File: config.mk
export PLATFORM = ihp-sg13g2
export DESIGN_NAME = tl_rx_vc_scheduler
export DESIGN_NICKNAME = d
export VERILOG_FILES = /design/src/rtl/tl_rx_vc_scheduler.sv
export SDC_FILE = /design/constraint.sdc
export NUM_CORES = 1
export LEC_CHECK = 0
export ABC_AREA = 0
export BUFFER_PORTS_ARGS = -buffer_cell sg13g2_buf_4
export CAP_MARGIN = 20
export CORE_UTILIZATION = 51
export DETAILED_ROUTE_END_ITERATION = 7
export GPL_ROUTABILITY_DRIVEN = 0
export PLACE_DENSITY = 0.89
export SLEW_MARGIN = 20
export SYNTH_ARGS = -nofsm -noshare
export SYNTH_HDL_FRONTEND = slang
export SYNTH_SLANG_ARGS = --single-unit
File: constraint.sdc
create_clock -name i_clk -period 1.7 [get_ports i_clk]
set_clock_uncertainty 0.05 [all_clocks]
set_input_delay 0.34 -clock i_clk [delete_from_list [all_inputs] [get_ports i_clk]]
set_output_delay 0.34 -clock i_clk [all_outputs]
set_load 0.005 [all_outputs]
File: src/rtl/tl_rx_vc_scheduler.sv
// Receive-side VC scheduler: picks a P/NP/CPL TLP, pops its header, then streams its payload beats.
// Optional macro TL_RX_VC_SCHED_CPL_PRIO_EN gives completions strict priority over P/NP.
module tl_rx_vc_scheduler #(
  parameter int unsigned BEAT_CNT_WIDTH = 8,
  parameter int unsigned FLAGS_WIDTH    = 6
) (
  input  logic                      i_clk,
  input  logic                      i_rst,
  input  logic [FLAGS_WIDTH-1:0]    i_vc_r_empty_flags,
  input  logic [BEAT_CNT_WIDTH-1:0] i_p_beats,
  input  logic [BEAT_CNT_WIDTH-1:0] i_np_beats,
  input  logic [BEAT_CNT_WIDTH-1:0] i_cpl_beats,
  input  logic                      i_sink_ready,
  output logic                      o_p_hdr_rd,
  output logic                      o_p_data_rd,
  output logic                      o_np_hdr_rd,
  output logic                      o_np_data_rd,
  output logic                      o_cpl_hdr_rd,
  output logic                      o_cpl_data_rd,
  output logic [2:0]                o_grant,
  output logic                      o_hdr_valid,
  output logic                      o_data_valid,
  output logic                      o_last,
  output logic                      o_busy
);

  typedef enum logic [1:0] {
    IDLE = 2'd0,
    HDR  = 2'd1,
    DATA = 2'd2
  } state_e;

  localparam logic [1:0] CLS_P   = 2'd0;
  localparam logic [1:0] CLS_NP  = 2'd1;
  localparam logic [1:0] CLS_CPL = 2'd2;

  // One-hot pick over {cpl, np, p}, searching from the class after 'last'.
  function automatic logic [2:0] rr_pick(input logic [2:0] req, input logic [1:0] last);
    logic [2:0] gnt;
    gnt = 3'b000;
    case (last)
      CLS_P: begin
        if (req[1])      gnt = 3'b010;
        else if (req[2]) gnt = 3'b100;
        else if (req[0]) gnt = 3'b001;
      end
      CLS_NP: begin
        if (req[2])      gnt = 3'b100;
        else if (req[0]) gnt = 3'b001;
        else if (req[1]) gnt = 3'b010;
      end
      default: begin
        if (req[0])      gnt = 3'b001;
        else if (req[1]) gnt = 3'b010;
        else if (req[2]) gnt = 3'b100;
      end
    endcase
    return gnt;
  endfunction

  function automatic logic [1:0] onehot_to_cls(input logic [2:0] g);
    logic [1:0] cls;
    if (g[2])      cls = CLS_CPL;
    else if (g[1]) cls = CLS_NP;
    else           cls = CLS_P;
    return cls;
  endfunction

  state_e                    state_q, state_d;
  logic [2:0]                grant_q, grant_d;
  logic [BEAT_CNT_WIDTH-1:0] cnt_q, cnt_d;
  logic [1:0]                last_cls_q, last_cls_d;

  logic [2:0]                hdr_empty, data_empty, elig, winner;
  logic [BEAT_CNT_WIDTH-1:0] sel_beats;
  logic                      hdr_acc, data_vld, data_acc, last_c;

  assign hdr_empty  = {i_vc_r_empty_flags[1], i_vc_r_empty_flags[3], i_vc_r_empty_flags[5]};
  assign data_empty = {i_vc_r_empty_flags[0], i_vc_r_empty_flags[2], i_vc_r_empty_flags[4]};
  assign elig       = ~hdr_empty;

`ifdef TL_RX_VC_SCHED_CPL_PRIO_EN
  assign winner = elig[2] ? 3'b100 : rr_pick({1'b0, elig[1:0]}, last_cls_q);
`else
  assign winner = rr_pick(elig, last_cls_q);
`endif

  always_comb begin
    sel_beats = i_cpl_beats;
    if (grant_q[0])      sel_beats = i_p_beats;
    else if (grant_q[1]) sel_beats = i_np_beats;
  end

  assign hdr_acc  = (state_q == HDR) & i_sink_ready;
  assign data_vld = (state_q == DATA) & ~|(grant_q & data_empty);
  assign data_acc = data_vld & i_sink_ready;
  assign last_c   = (hdr_acc & (sel_beats == '0)) |
                    (data_acc & (cnt_q == BEAT_CNT_WIDTH'(1)));

  // Next-state: grant in IDLE, capture beat count at header accept, count beats down in DATA.
  always_comb begin
    state_d    = state_q;
    grant_d    = grant_q;
    cnt_d      = cnt_q;
    last_cls_d = last_cls_q;
    case (state_q)
      IDLE: begin
        if (|winner) begin
          grant_d = winner;
          state_d = HDR;
        end
      end
      HDR: begin
        if (hdr_acc) begin
          cnt_d   = sel_beats;
          state_d = DATA;
        end
      end
      DATA: begin
        if (data_acc) cnt_d = cnt_q - BEAT_CNT_WIDTH'(1);
      end
      default: state_d = IDLE;
    endcase
    if (last_c) begin
      state_d = IDLE;
      grant_d = 3'b000;
      cnt_d   = '0;
`ifdef TL_RX_VC_SCHED_CPL_PRIO_EN
      // CPL wins never move the pointer, so P/NP alternate among themselves.
      if (!grant_q[2]) last_cls_d = onehot_to_cls(grant_q);
`else
      last_cls_d = onehot_to_cls(grant_q);
`endif
    end
  end

  always_ff @(posedge i_clk or posedge i_rst) begin
    if (i_rst) begin
      state_q    <= IDLE;
      grant_q    <= 3'b000;
      cnt_q      <= '0;
      last_cls_q <= CLS_CPL;
    end else begin
      state_q    <= state_d;
      grant_q    <= grant_d;
      cnt_q      <= cnt_d;
      last_cls_q <= last_cls_d;
    end
  end

  assign o_grant       = grant_q;
  assign o_hdr_valid   = (state_q == HDR);
  assign o_data_valid  = data_vld;
  assign o_last        = last_c;
  assign o_busy        = (state_q != IDLE);
  assign o_p_hdr_rd    = hdr_acc  & grant_q[0];
  assign o_np_hdr_rd   = hdr_acc  & grant_q[1];
  assign o_cpl_hdr_rd  = hdr_acc  & grant_q[2];
  assign o_p_data_rd   = data_acc & grant_q[0];
  assign o_np_data_rd  = data_acc & grant_q[1];
  assign o_cpl_data_rd = data_acc & grant_q[2];

endmodule

-- Word level (Yosys, flattened, before mapping)
Index checks and enable logic that the tools add are counted.
- add/sub/neg operators: 1
- bitwise logic cells: 14
- equal/unequal tests: 8
- reductions and logical operators: 13
- mux-type cells: 25
- operator list (cell ; count):
    $mux W8 ; 5
    $mux W3 ; 9
    $pmux W8 S2 ; 1
    $mux W2 ; 6
    $and A1 B1 Y1 ; 11
    $eq A8 B1 Y1 const B ; 1
    $logic_not A8 Y1 ; 1
    $sub A8 B1 Y8 const B ; 1
    $ne A3 B3 Y1 const B ; 2
    $pmux W2 S3 ; 1
    $pmux W3 S2 ; 1
    $reduce_and A3 Y1 ; 2
    $reduce_bool A2 Y1 ; 3
    $reduce_or A3 Y1 ; 2
    $eq A2 B1 Y1 const B ; 2
    $logic_not A2 Y1 ; 2
    $and A3 B3 Y3 ; 1
    $ne A3 B1 Y1 const B ; 1
    $not A3 Y3 ; 1
    $reduce_bool A3 Y1 ; 1
    $eq A2 B2 Y1 const B ; 1
    $mux W1 ; 2
    $ne A2 B2 Y1 const B ; 1
    $reduce_and A2 Y1 ; 1
    other kinds (2) ; 2
- bits of input ports: 33
- bits in registers: 15
- word-level logic and storage cells: 65
- output and inout port bits: 13

-- Longest topological paths before layout
Gate-level depths: netlist of the first run.
- word-level depth: 9
- mapped depth: 9
- gate-level depth less buffers: 6

-- Worst setup path after synthesis of the first run
Ideal clock, no wire load.
- kind: input -> output
- from: input port i_cpl_beats[5]
- to: output port o_last
- arrival: 1016 ps
- setup slack: 294 ps
- buffers on the path: 1
- required time: 1310 ps
- cell stages on the path: 6
- cell sequence: mux2_1 o21ai_1 and4_1 nand3_1 o21ai_1 buf_4
- longest elaborated chain between the ends: 5
- ends and longest elaborated chain (what ; line ; source):
    start, declared ; 12 ; input logic [BEAT_CNT_WIDTH-1:0] i_cpl_beats,
    $mux W8 ; 91 ; else if (grant_q[1]) sel_beats = i_np_beats;
    $mux W8 ; 90 ; if (grant_q[0]) sel_beats = i_p_beats;
    $logic_not A8 Y1 ; 97 ; assign last_c = (hdr_acc & (sel_beats == '0)) |
    $and A1 B1 Y1 ; 97 ;
    $or A1 B1 Y1 ; 97 ;
    end, declared ; 23 ; output logic o_last,
Every way passes these cells.

-- Worst setup path after layout of the first run
- from: register grant_q[1] (netlist: o_grant[1])
- to: register cnt_q[5]
- longest elaborated chain between the ends: 9
- elaborated cells between the ends (all ways): 18
- classes of those cells: 2 x eq/ne; 5 x mux; 6 x bitwise; 5 x reduce/logical
- ends and longest elaborated chain (what ; line ; source):
    start, declared ; 70 ; logic [2:0] grant_q, grant_d;
    start signal, assigned ; 145 ; grant_q <= grant_d;
    $and A3 B3 Y3 ; 95 ; assign data_vld = (state_q == DATA) & ~|(grant_q & data_empty);
    $reduce_or A3 Y1 ; 95 ;
    $logic_not A1 Y1 ; 95 ;
    $and A1 B1 Y1 ; 95 ;
    $and A1 B1 Y1 ; 96 ; assign data_acc = data_vld & i_sink_ready;
    $and A1 B1 Y1 ; 98 ; (data_acc & (cnt_q == BEAT_CNT_WIDTH'(1)));
    $or A1 B1 Y1 ; 97 ;
    $ne A3 B3 Y1 (no source line) (tied with other cells) ; n/a ;
    $reduce_and A3 Y1 (no source line) ; n/a ;
    end signal, assigned ; 146 ; cnt_q <= cnt_d;
    end, declared ; 71 ; logic [BEAT_CNT_WIDTH-1:0] cnt_q, cnt_d;
Several ways; a longest one is shown, not always the timed one. The select of a mux whose other input is x is not followed.
A chain may end at the register's enable or synchronous reset.

==> results.json, run 1 <==
{
  "status": "finished with violations",
  "violations": "negative setup slack",
  "synthMuxAreaShare_pct": 7.29,
  "ys_warn_count": 1,
  "hpwl_um": 4300,
  "reg2reg_depth": 16,
  "setup_viol": 2,
  "cp_max_fo": 5,
  "die_w_um": 97.5,
  "drive_gt1_share_pct": 26.4,
  "ys_ff_latch": 15,
  "ys_seq_area_share_pct": 36.9,
  "path_clk_slew_ps": 60,
  "setup-tns-final_ps": -83.4,
  "fin_nets": 254,
  "ant_nets": 0,
  "syn_area_sq_mm": 0.00199,
  "layout_setup_ws_ps": -68.8,
  "wire_per_inst_um": 25.1,
  "reg2reg_slack_ps": -70,
  "drv_fanout": 0,
  "synth_cells": 150,
  "drv_slew": 0,
  "synth_comb_area_leader": "simple AND/OR/NAND/NOR gates",
  "grt_pass1_vias": 1222,
  "synth-compound-area-share_pct": 19.5,
  "grt_pass1_wl_um": 7990,
  "yosys.area_share.simple_pct": 29.3,
  "drtIter0Drc": 141,
  "p_per_area_mw_per_mm2": 664,
  "final_cell_mix": "45 x buf_4, 23 x o21ai_1, 23 x buf_1",
  "end_kind": "flip-flop",
  "cp.required_ps": 1730,
  "fp.dieArea_sq_mm": 0.00951,
  "fin_crit_ps": 1770,
  "critical_path_class": "reg2reg",
  "cts.sink_count": 15,
  "worstHoldStart": "i_sink_ready",
  "vias": 1358,
  "start_kind": "flip-flop",
  "rsz0062_at_grt": "yes",
  "drc_errors": 0,
  "fmax_mhz": 565,
  "core-area_sq_mm": 0.00374,
  "diodes": 0,
  "h-tree-depth": 2,
  "p_leak_nw": 79.0,
  "fin_crit_sh_pct": 104,
  "vias_per_cell": 6.17,
  "cts.path.max_buffers": 2,
  "syn_avg_cell_area_sq_um": 13.3,
  "hold_depth": 2,
  "finalHoldWorstSlack_ps": 258,
  "crit_arrival_ps": 1800,
  "wl_um": 5530,
  "final_common_cell": "buf_4",
  "numCtsBuffers": 5,
  "r2r_start": "o_grant[1]",
  "initial_core_util_pct": 53.2,
  "min_path_type": "in2reg",
  "hold_viol_final": 0,
  "synthXorXnorAreaFrac_pct": 0,
  "antenna_found_initial": 0,
  "grt_use_total_pct": 7.84,
  "cts_tree": "built",
  "reg2reg_to": "cnt_q[5]",
  "grt_overflow": 0,
  "clk_latency_ps": 190,
  "holdPathEnd": "state_q[0]",
  "syn_nets": 183,
  "pin_count": 46,
  "die_h_um": 97.5,
  "maxCapViolations": 0,
  "slew_headroom_pct": 89.7,
  "ys_types": 24,
  "io_buffer_count": 45,
  "grt_start_max_net_pins": 9,
  "max_slew.worst_pin.slew_ps": 259,
  "firstDrtPassIters": 4,
  "tap_cells": 0,
  "synthToLayoutAreaGrowth_pct": 42.3,
  "cts-root-buf": "buf_2",
  "std_cell_rows": 16,
  "ir_drop_v": 0.00647
}
-- through the flow --
| stage | setup WS, ps | util (%) | total power [mW] | instances | area, sq um |
|---|---|---|---|---|---|
| global route | -197 | 75.7 | 2.01 | 220 | 2840 |
| finish | -68.8 | 75.7 | 1.88 | 220 | 2840 |
| global placement | 138 | 71.4 | 1.60 | 201 | 2670 |
| detailed placement | 113 | 71.4 | 1.63 | 201 | 2670 |
| floorplan | 294 | - | 1.33 | 150 | 1990 |
| CTS | 22.9 | 72.8 | 1.78 | 207 | 2730 |
-- where the power goes --
| group | internal [mW] | total [mW] | switching, mW |
|---|---|---|---|
| clock network | 0.0600 | 0.147 | 0.0872 |
| registers | 0.710 | 0.819 | 0.109 |
| logic | 0.447 | 0.917 | 0.470 |
| total | 1.22 | 1.88 | 0.666 |
-- metal layers --
layer | vias up | wire length [um] | track usage, %
Metal1 | 664 | - | -
Metal2 | 612 | 3030 | 22.3
Metal3 | 80 | 2050 | 10.6
Metal4 | 2 | 428 | 0
Metal5 | - | 20 | 0
-- Yosys cell counts --
cell type  instances  area (sq um)
or3_1              1          12.7
a22oi_1            4          43.4
dfrbpq_1          15           735
inv_1              9          49.0
buf_8              1          23.6
nand3b_1           1          12.7
buf_4              2          29.0
nor3_1             4          36.3
nor2_1            18           131
or2_1              2          18.1
a21oi_1           15           136
nor2b_1            3          27.2
buf_2              1          9.07
and4_1             2          29.0
and3_1             1          12.7
nand4_1            1          10.9
mux2_1             8           145
and2_1             7          63.5
buf_1              4          29.0
nor4_1             1          10.9
nand2b_1          10          90.7
nand2_1           14           102
o21ai_1           23           209
nand3_1            3          27.2
-- cell families (layout without fill, tap and decap cells) --
family                 Yosys count  in the layout
multiplexers                     8              8
flip-flops                      15             15
AND/OR/NAND/NOR                 68             68
AO/OA/AOI/OAI                   42             42
buffers and inverters           17             87
-- worst max-delay path by stage --
stage	start	end	slack [ps]	depth (start not counted)
final	o_grant[1]	cnt_q[5]	-70	16
after global routing	o_grant[1]	cnt_q[5]	-200	16
after CTS	o_grant[1]	o_last	20	6
after detailed placement	i_cpl_beats[5]	last_cls_q[1]	110	8
after global placement	i_cpl_beats[2]	last_cls_q[1]	140	8
after floorplan	i_cpl_beats[5]	o_last	290	6
-- critical path, cell delays in order (launching register included) --
cell	delay [ps]
dfrbpq_2	240
mux2_1	180
o21ai_1	140
buf_1	110
buf_1	70
buf_1	70
buf_1	80
buf_1	80
buf_1	70
buf_1	60
buf_1	60
buf_1	70
buf_1	80
buf_2	80
nor2_2	40
o21ai_1	110
o21ai_1	60
-- state kept, by name, indices dropped and copies added (netlist names) --
| name | cells |
|---|---|
| cnt_q | 8 |
| state_q | 2 |
| o_grant | 3 |
| last_cls_q | 2 |
-- layout make-up --
class | instances | area (sq um)
clock buffer | 5 | 45.4
clock inverter | 1 | 5.44
fill | 168 | 909
inverter | 9 | 49.0
multi-input combinational | 118 | 1130
sequential | 15 | 738
timing repair buffer | 72 | 871
-- what timing repair did --
| item | 4_1_cts | 5_1_grt |
|---|---|---|
| pin swaps | 0 | 5 |
| resized for setup | 2 | 5 |
| setup endpoints to repair | 1 | 4 |
| setup buffers | 0 | 13 |
| hold buffers | 0 | 0 |
| endpoints found under the hold margin | 0 | 0 |
Note: power is estimated with default switching activity, not from simulation.
==> run 2: changes to the inputs <==
--- a/config.mk
+++ b/config.mk
@@ -8,10 +8,11 @@
 export ABC_AREA = 0
 export BUFFER_PORTS_ARGS = -buffer_cell sg13g2_buf_4
 export CAP_MARGIN = 20
-export CORE_UTILIZATION = 51
+export CORE_ASPECT_RATIO = 1.5
+export CORE_UTILIZATION = 32
 export DETAILED_ROUTE_END_ITERATION = 7
 export GPL_ROUTABILITY_DRIVEN = 0
-export PLACE_DENSITY = 0.89
+export PLACE_DENSITY = 0.63
 export SLEW_MARGIN = 20
 export SYNTH_ARGS = -nofsm -noshare
 export SYNTH_HDL_FRONTEND = slang
==> run 2 against run 1 <==
Against the previous run: fmax grew 5.9%; combinational power is 7.9% lower; sequential share of layout area increased by 0.43 points; hold slack got worse by 12 ps; flip-flop and latch count did not move; via count fell by 12%; utilization decreased by 30 points; global-route usage is 2.0 points lower; largest power group unchanged; clock-buffer cell count did not move; clock power is 30% higher; the run now ends clean.
==> results.json, run 2 (synthesis gave the netlist of run 1 again) <==
{
  "h-tree-depth": 2,
  "drive_gt1_share_pct": 26.2,
  "fin_crit_ps": 1670,
  "p_seq_share_pct": 44.0,
  "fmax_mhz": 599,
  "min_path_type": "reg2reg",
  "drc_errors": 0,
  "vias_per_cell": 5.71,
  "std_cell_rows": 25,
  "dp_cells": 200,
  "p_sw_share_pct": 33.6,
  "clk_latency_ps": 180,
  "antenna_found_initial": 0,
  "hpwl_um": 4470,
  "design_area_sq_mm": 0.00278,
  "grt_use_total_pct": 5.88,
  "rsz0062_at_grt": "yes",
  "ir_drop_v": 0.00417,
  "combPwrFrac_pct": 45.7,
  "top_register": "cnt_q",
  "diodes": 0,
  "drv_slew": 0,
  "fin_nets": 244,
  "crit_top_cell": "o21ai_1",
  "setup_viol": 0,
  "grt_overflow": 0,
  "ant_nets": 0,
  "grt_pass1_wl_um": 8220,
  "core-area_sq_mm": 0.00603,
  "cts_tree": "built",
  "crit_arrival_ps": 1280,
  "tap_cells": 0,
  "max_slew.worst_pin.slew_ps": 216,
  "cp_max_fo": 5,
  "die_h_um": 132,
  "maxCapViolations": 0,
  "cp.required_ps": 1310,
  "finalHoldWorstSlack_ps": 245,
  "setup-tns-final_ps": 0,
  "drv_fanout": 0,
  "cp_slowest_stage_delay_ps": 230,
  "cts.path.max_buffers": 2,
  "initial_core_util_pct": 33.0,
  "largest_reg_flops": 8,
  "p_leak_nw": 218,
  "io_buffer_count": 45,
  "ctsHoldBuffers": 0,
  "fin_crit_sh_pct": 98.2,
  "wire_per_inst_um": 24.5,
  "fill_cells": 393,
  "final_common_cell": "buf_4",
  "utilization_pct": 46.1,
  "power_switching_mw": 0.621,
  "cp_cell_sequence": "mux2_1 -> o21ai_1 -> and4_1 -> nand3_1 -> o21ai_1 -> buf_4",
  "grt_start_max_net_pins": 9,
  "firstDrtPassIters": 4,
  "fp.dieArea_sq_mm": 0.0131,
  "final_cell_mix": "50 x buf_4, 23 x o21ai_1, 18 x nor2_1",
  "numCtsBuffers": 5,
  "start_kind": "flip-flop",
  "place_ws_ps": 84.7,
  "end_kind": "primary output",
  "pwr-share-clk_pct": 10.3,
  "layout_setup_ws_ps": 30.5,
  "slew_headroom_pct": 91.4,
  "critical_path_class": "reg2out",
  "vias": 1199,
  "path_clk_slew_ps": 40,
  "status": "complete, no violations",
  "wl_um": 5140,
  "total_power_mw": 1.85,
  "pin_count": 46,
  "hold_viol_final": 0,
  "p_per_area_mw_per_mm2": 665,
  "stdcell_count": 210,
  "die_w_um": 99.4,
  "dpl-instance-area_sq_mm": 0.00265,
  "cts.sink_count": 15,
  "synthToLayoutAreaGrowth_pct": 39.7,
  "slowest_stage": "dfrbpq_2",
  "grt_pass1_vias": 1225,
  "cts-root-buf": "buf_4",
  "p_int_mw": 1.23,
  "drtIter0Drc": 50
}
-- run 2: layout make-up --
type                       count  area (sq um)  share of cell area, %
clock buffer                   5          72.6                   2.61
clock inverter                 1          5.44                  0.196
inverter                       9          49.0                   1.76
multi-input combinational    118          1120                   40.4
sequential                    15           737                   26.5
timing repair buffer          62           797                   28.6
-- run 2: per-layer routing --
metal / wire length [um] / GRT usage [%] / part of all wire, % / vias up
Metal5: 0 / 0 / 0 / -
Metal4: 116 / 0 / 2.3 / 0
Metal3: 1870 / 7.68 / 36 / 24
Metal2: 3150 / 16.8 / 61 / 531
Metal1: - / - / - / 644
-- run 2: what timing repair did --
| action | in CTS | in global routing |
|---|---|---|
| setup buffers | 0 | 4 |
| pin swaps | 0 | 6 |
| endpoints found under the setup margin | 4 | 4 |
| gates resized for setup | 2 | 3 |
-- run 2: critical path: cells and delay by family, from the launching register on --
| family | cells | cell delay [ps] |
|---|---|---|
| AOI/OAI and AO/OA | 2 | 270 |
| buffers and inverters | 1 | 130 |
| DFF | 1 | 230 |
| muxes | 1 | 170 |
| and+or+nand+nor | 2 | 290 |
-- run 2: power by group through the flow --
| stage | clock network, mW | logic (mW) | registers (mW) |
|---|---|---|---|
| 6_report | 0.191 | 0.845 | 0.813 |
| 5_1_grt | 0.213 | 0.945 | 0.837 |
| 4_1_cts | 0.199 | 0.819 | 0.814 |
| 3_5_place_dp | 0 | 0.802 | 0.813 |
| 3_3_place_gp | 0 | 0.788 | 0.811 |
| 2_1_floorplan | 0 | 0.550 | 0.777 |
-- run 2: worst paths after layout --
check / from / endpoint / slack, ps / depth (start not counted)
max: o_grant[1] / o_last / 30 / 6
min: cnt_q[4] / cnt_q[4] / 250 / 2
max reg2reg: o_grant[1] / last_cls_q[0] / 200 / 7
min reg2reg: cnt_q[4] / cnt_q[4] / 250 / 2
max in group asynchronous: i_rst / cnt_q[3] / 830 / 3
min in group asynchronous: i_rst / o_grant[1] / 490 / 2
==> run 3: changes to the inputs <==
--- a/config.mk
+++ b/config.mk
@@ -10,6 +10,7 @@
 export CAP_MARGIN = 20
 export CORE_ASPECT_RATIO = 1.5
 export CORE_UTILIZATION = 32
+export CTS_BUF_LIST = sg13g2_buf_8
 export DETAILED_ROUTE_END_ITERATION = 7
 export GPL_ROUTABILITY_DRIVEN = 0
 export PLACE_DENSITY = 0.63
==> run 3 against run 2 <==
Against the previous run: clock power rose by 66%; hold slack got worse by 3.2 ps; cell count did not move; non-clock buffer count did not move; sequential share of layout area fell by 0.39 points; clock-buffer cell count did not move; wire length rose by 0.51%; worst setup slack improved by 59 ps; critical path type unchanged; highest routed layer unchanged.
==> results.json, run 3 (synthesis gave the netlist of run 1 again) <==
{
  "status": "complete, no violations",
  "antenna_found_initial": 0,
  "crit_top_cell": "o21ai_1",
  "top_layer": "Metal4",
  "p_int_mw": 1.33,
  "fin_crit_sh_pct": 94.7,
  "cts-root-buf": "buf_8",
  "pwr-share-clk_pct": 16.1,
  "p_seq_share_pct": 41.2,
  "drv_fanout": 0,
  "grt_pass1_wl_um": 8230,
  "vias_per_cell": 5.69,
  "drv_slew": 0,
  "min_path_type": "reg2reg",
  "metal4_length_um": 104,
  "fill_cells": 387,
  "drtIter0Drc": 59,
  "initial_core_util_pct": 33.0,
  "drt-metal2-wl_um": 3190,
  "cts_tree": "built",
  "combPwrFrac_pct": 42.7,
  "drc_errors": 0,
  "final_common_cell": "buf_4",
  "critical_path_class": "reg2out",
  "cp_slowest_stage_delay_ps": 220,
  "grt_overflow": 0,
  "power_switching_mw": 0.639,
  "die_h_um": 132,
  "grt_start_max_net_pins": 9,
  "firstDrtPassIters": 4,
  "utilization_pct": 46.8,
  "p_leak_nw": 217,
  "hold_viol_final": 0,
  "hpwl_um": 4470,
  "slowest_stage": "dfrbpq_2",
  "wire_per_inst_um": 24.6,
  "clk_latency_ps": 140,
  "rsz0062_at_grt": "yes",
  "end_kind": "primary output",
  "grt_use_total_pct": 5.95,
  "pin_count": 46,
  "vias": 1195,
  "slew_headroom_pct": 91.3,
  "largest_reg_flops": 8,
  "core-area_sq_mm": 0.00603,
  "fin_nets": 244,
  "setup_viol": 0,
  "top_register": "cnt_q",
  "p_sw_share_pct": 32.4,
  "std_cell_rows": 25,
  "place_ws_ps": 84.7,
  "final_cell_mix": "47 x buf_4, 23 x o21ai_1, 18 x nor2_1",
  "layout_setup_ws_ps": 89.9,
  "io_buffer_count": 45,
  "drive_gt1_share_pct": 26.2,
  "ant_nets": 0,
  "cp_cell_sequence": "mux2_1 -> o21ai_1 -> and4_1 -> nand3_1 -> o21ai_1 -> buf_4",
  "cp_max_fo": 5,
  "diodes": 0,
  "fmax_mhz": 621,
  "crit_buf_inv": 1,
  "dr_wl_metal3_um": 1860,
  "h-tree-depth": 2,
  "path_delay_family": "simple AND/OR/NAND/NOR gates",
  "fin_crit_ps": 1610,
  "p_per_area_mw_per_mm2": 698,
  "grt_pass1_vias": 1219,
  "dp_cells": 200,
  "tap_cells": 0,
  "cp.required_ps": 1310,
  "die_w_um": 99.4,
  "cts.path.max_buffers": 2,
  "maxCapViolations": 0,
  "synthToLayoutAreaGrowth_pct": 41.8,
  "wl_um": 5160,
  "start_kind": "flip-flop",
  "path_clk_slew_ps": 20,
  "fp.dieArea_sq_mm": 0.0131,
  "max_slew.worst_pin.slew_ps": 218,
  "cts.sink_count": 15,
  "ctsHoldBuffers": 0,
  "ir_drop_v": 0.00397,
  "crit_arrival_ps": 1220,
  "numCtsBuffers": 5,
  "stdcell_count": 210
}
[run 3: area by class of cell]
cell class	instances	area (sq um)	share of cell area [%]
clock buffers	5	118	4.17
clock inverters	1	5.44	0.193
inverters	9	49.0	1.73
multi-input cells	118	1120	39.8
flip-flops and latches	15	737	26.1
repair buffers	62	793	28.1
[run 3: worst min-delay path, stage by stage (launching register included)]
cell and delay (ps):
dfrbpq_1 170, o21ai_1 40, nand2_1 40
[run 3: timing repair]
item	CTS	global route
gates resized for setup	0	6
endpoints found under the setup margin	0	7
setup buffers	0	4
[run 3: power groups by stage]
stage | clock (mW) | sequential [mW] | combinational, mW
finish | 0.318 | 0.813 | 0.842
CTS | 0.324 | 0.812 | 0.804
floorplan | 0 | 0.777 | 0.550
detailed placement | 0 | 0.813 | 0.802
global placement | 0 | 0.811 | 0.788
global route | 0.339 | 0.837 | 0.940
[run 3: per-stage QoR]
| step | cell area [sq um] | setup TNS (ps) | hold slack, ps | total power, mW |
|---|---|---|---|---|
| floorplan | 1990 | 0 | 213 | 1.33 |
| finish | 2830 | 0 | 242 | 1.97 |
| CTS | 2770 | 0 | 240 | 1.94 |
| global placement | 2650 | 0 | 233 | 1.60 |
| global route | 2830 | -29.5 | 265 | 2.12 |
| detailed placement | 2650 | 0 | 233 | 1.62 |
[run 3: worst paths after layout]
check                            from            end  slack, ps  cells past startpoint
setup / recovery           o_grant[1]         o_last         90                      6
hold / removal               cnt_q[4]       cnt_q[4]        240                      2
setup reg to reg           o_grant[1]  last_cls_q[0]        220                      7
hold reg to reg              cnt_q[4]       cnt_q[4]        240                      2
max in group asynchronous       i_rst       cnt_q[3]        780                      3
min in group asynchronous       i_rst     o_grant[1]        540                      2
[run 3: layer usage]
metal	vias up	global-route usage (%)
Metal1	641	-
Metal2	531	17.0
Metal3	23	7.74
Metal4	0	0
Metal5	-	0
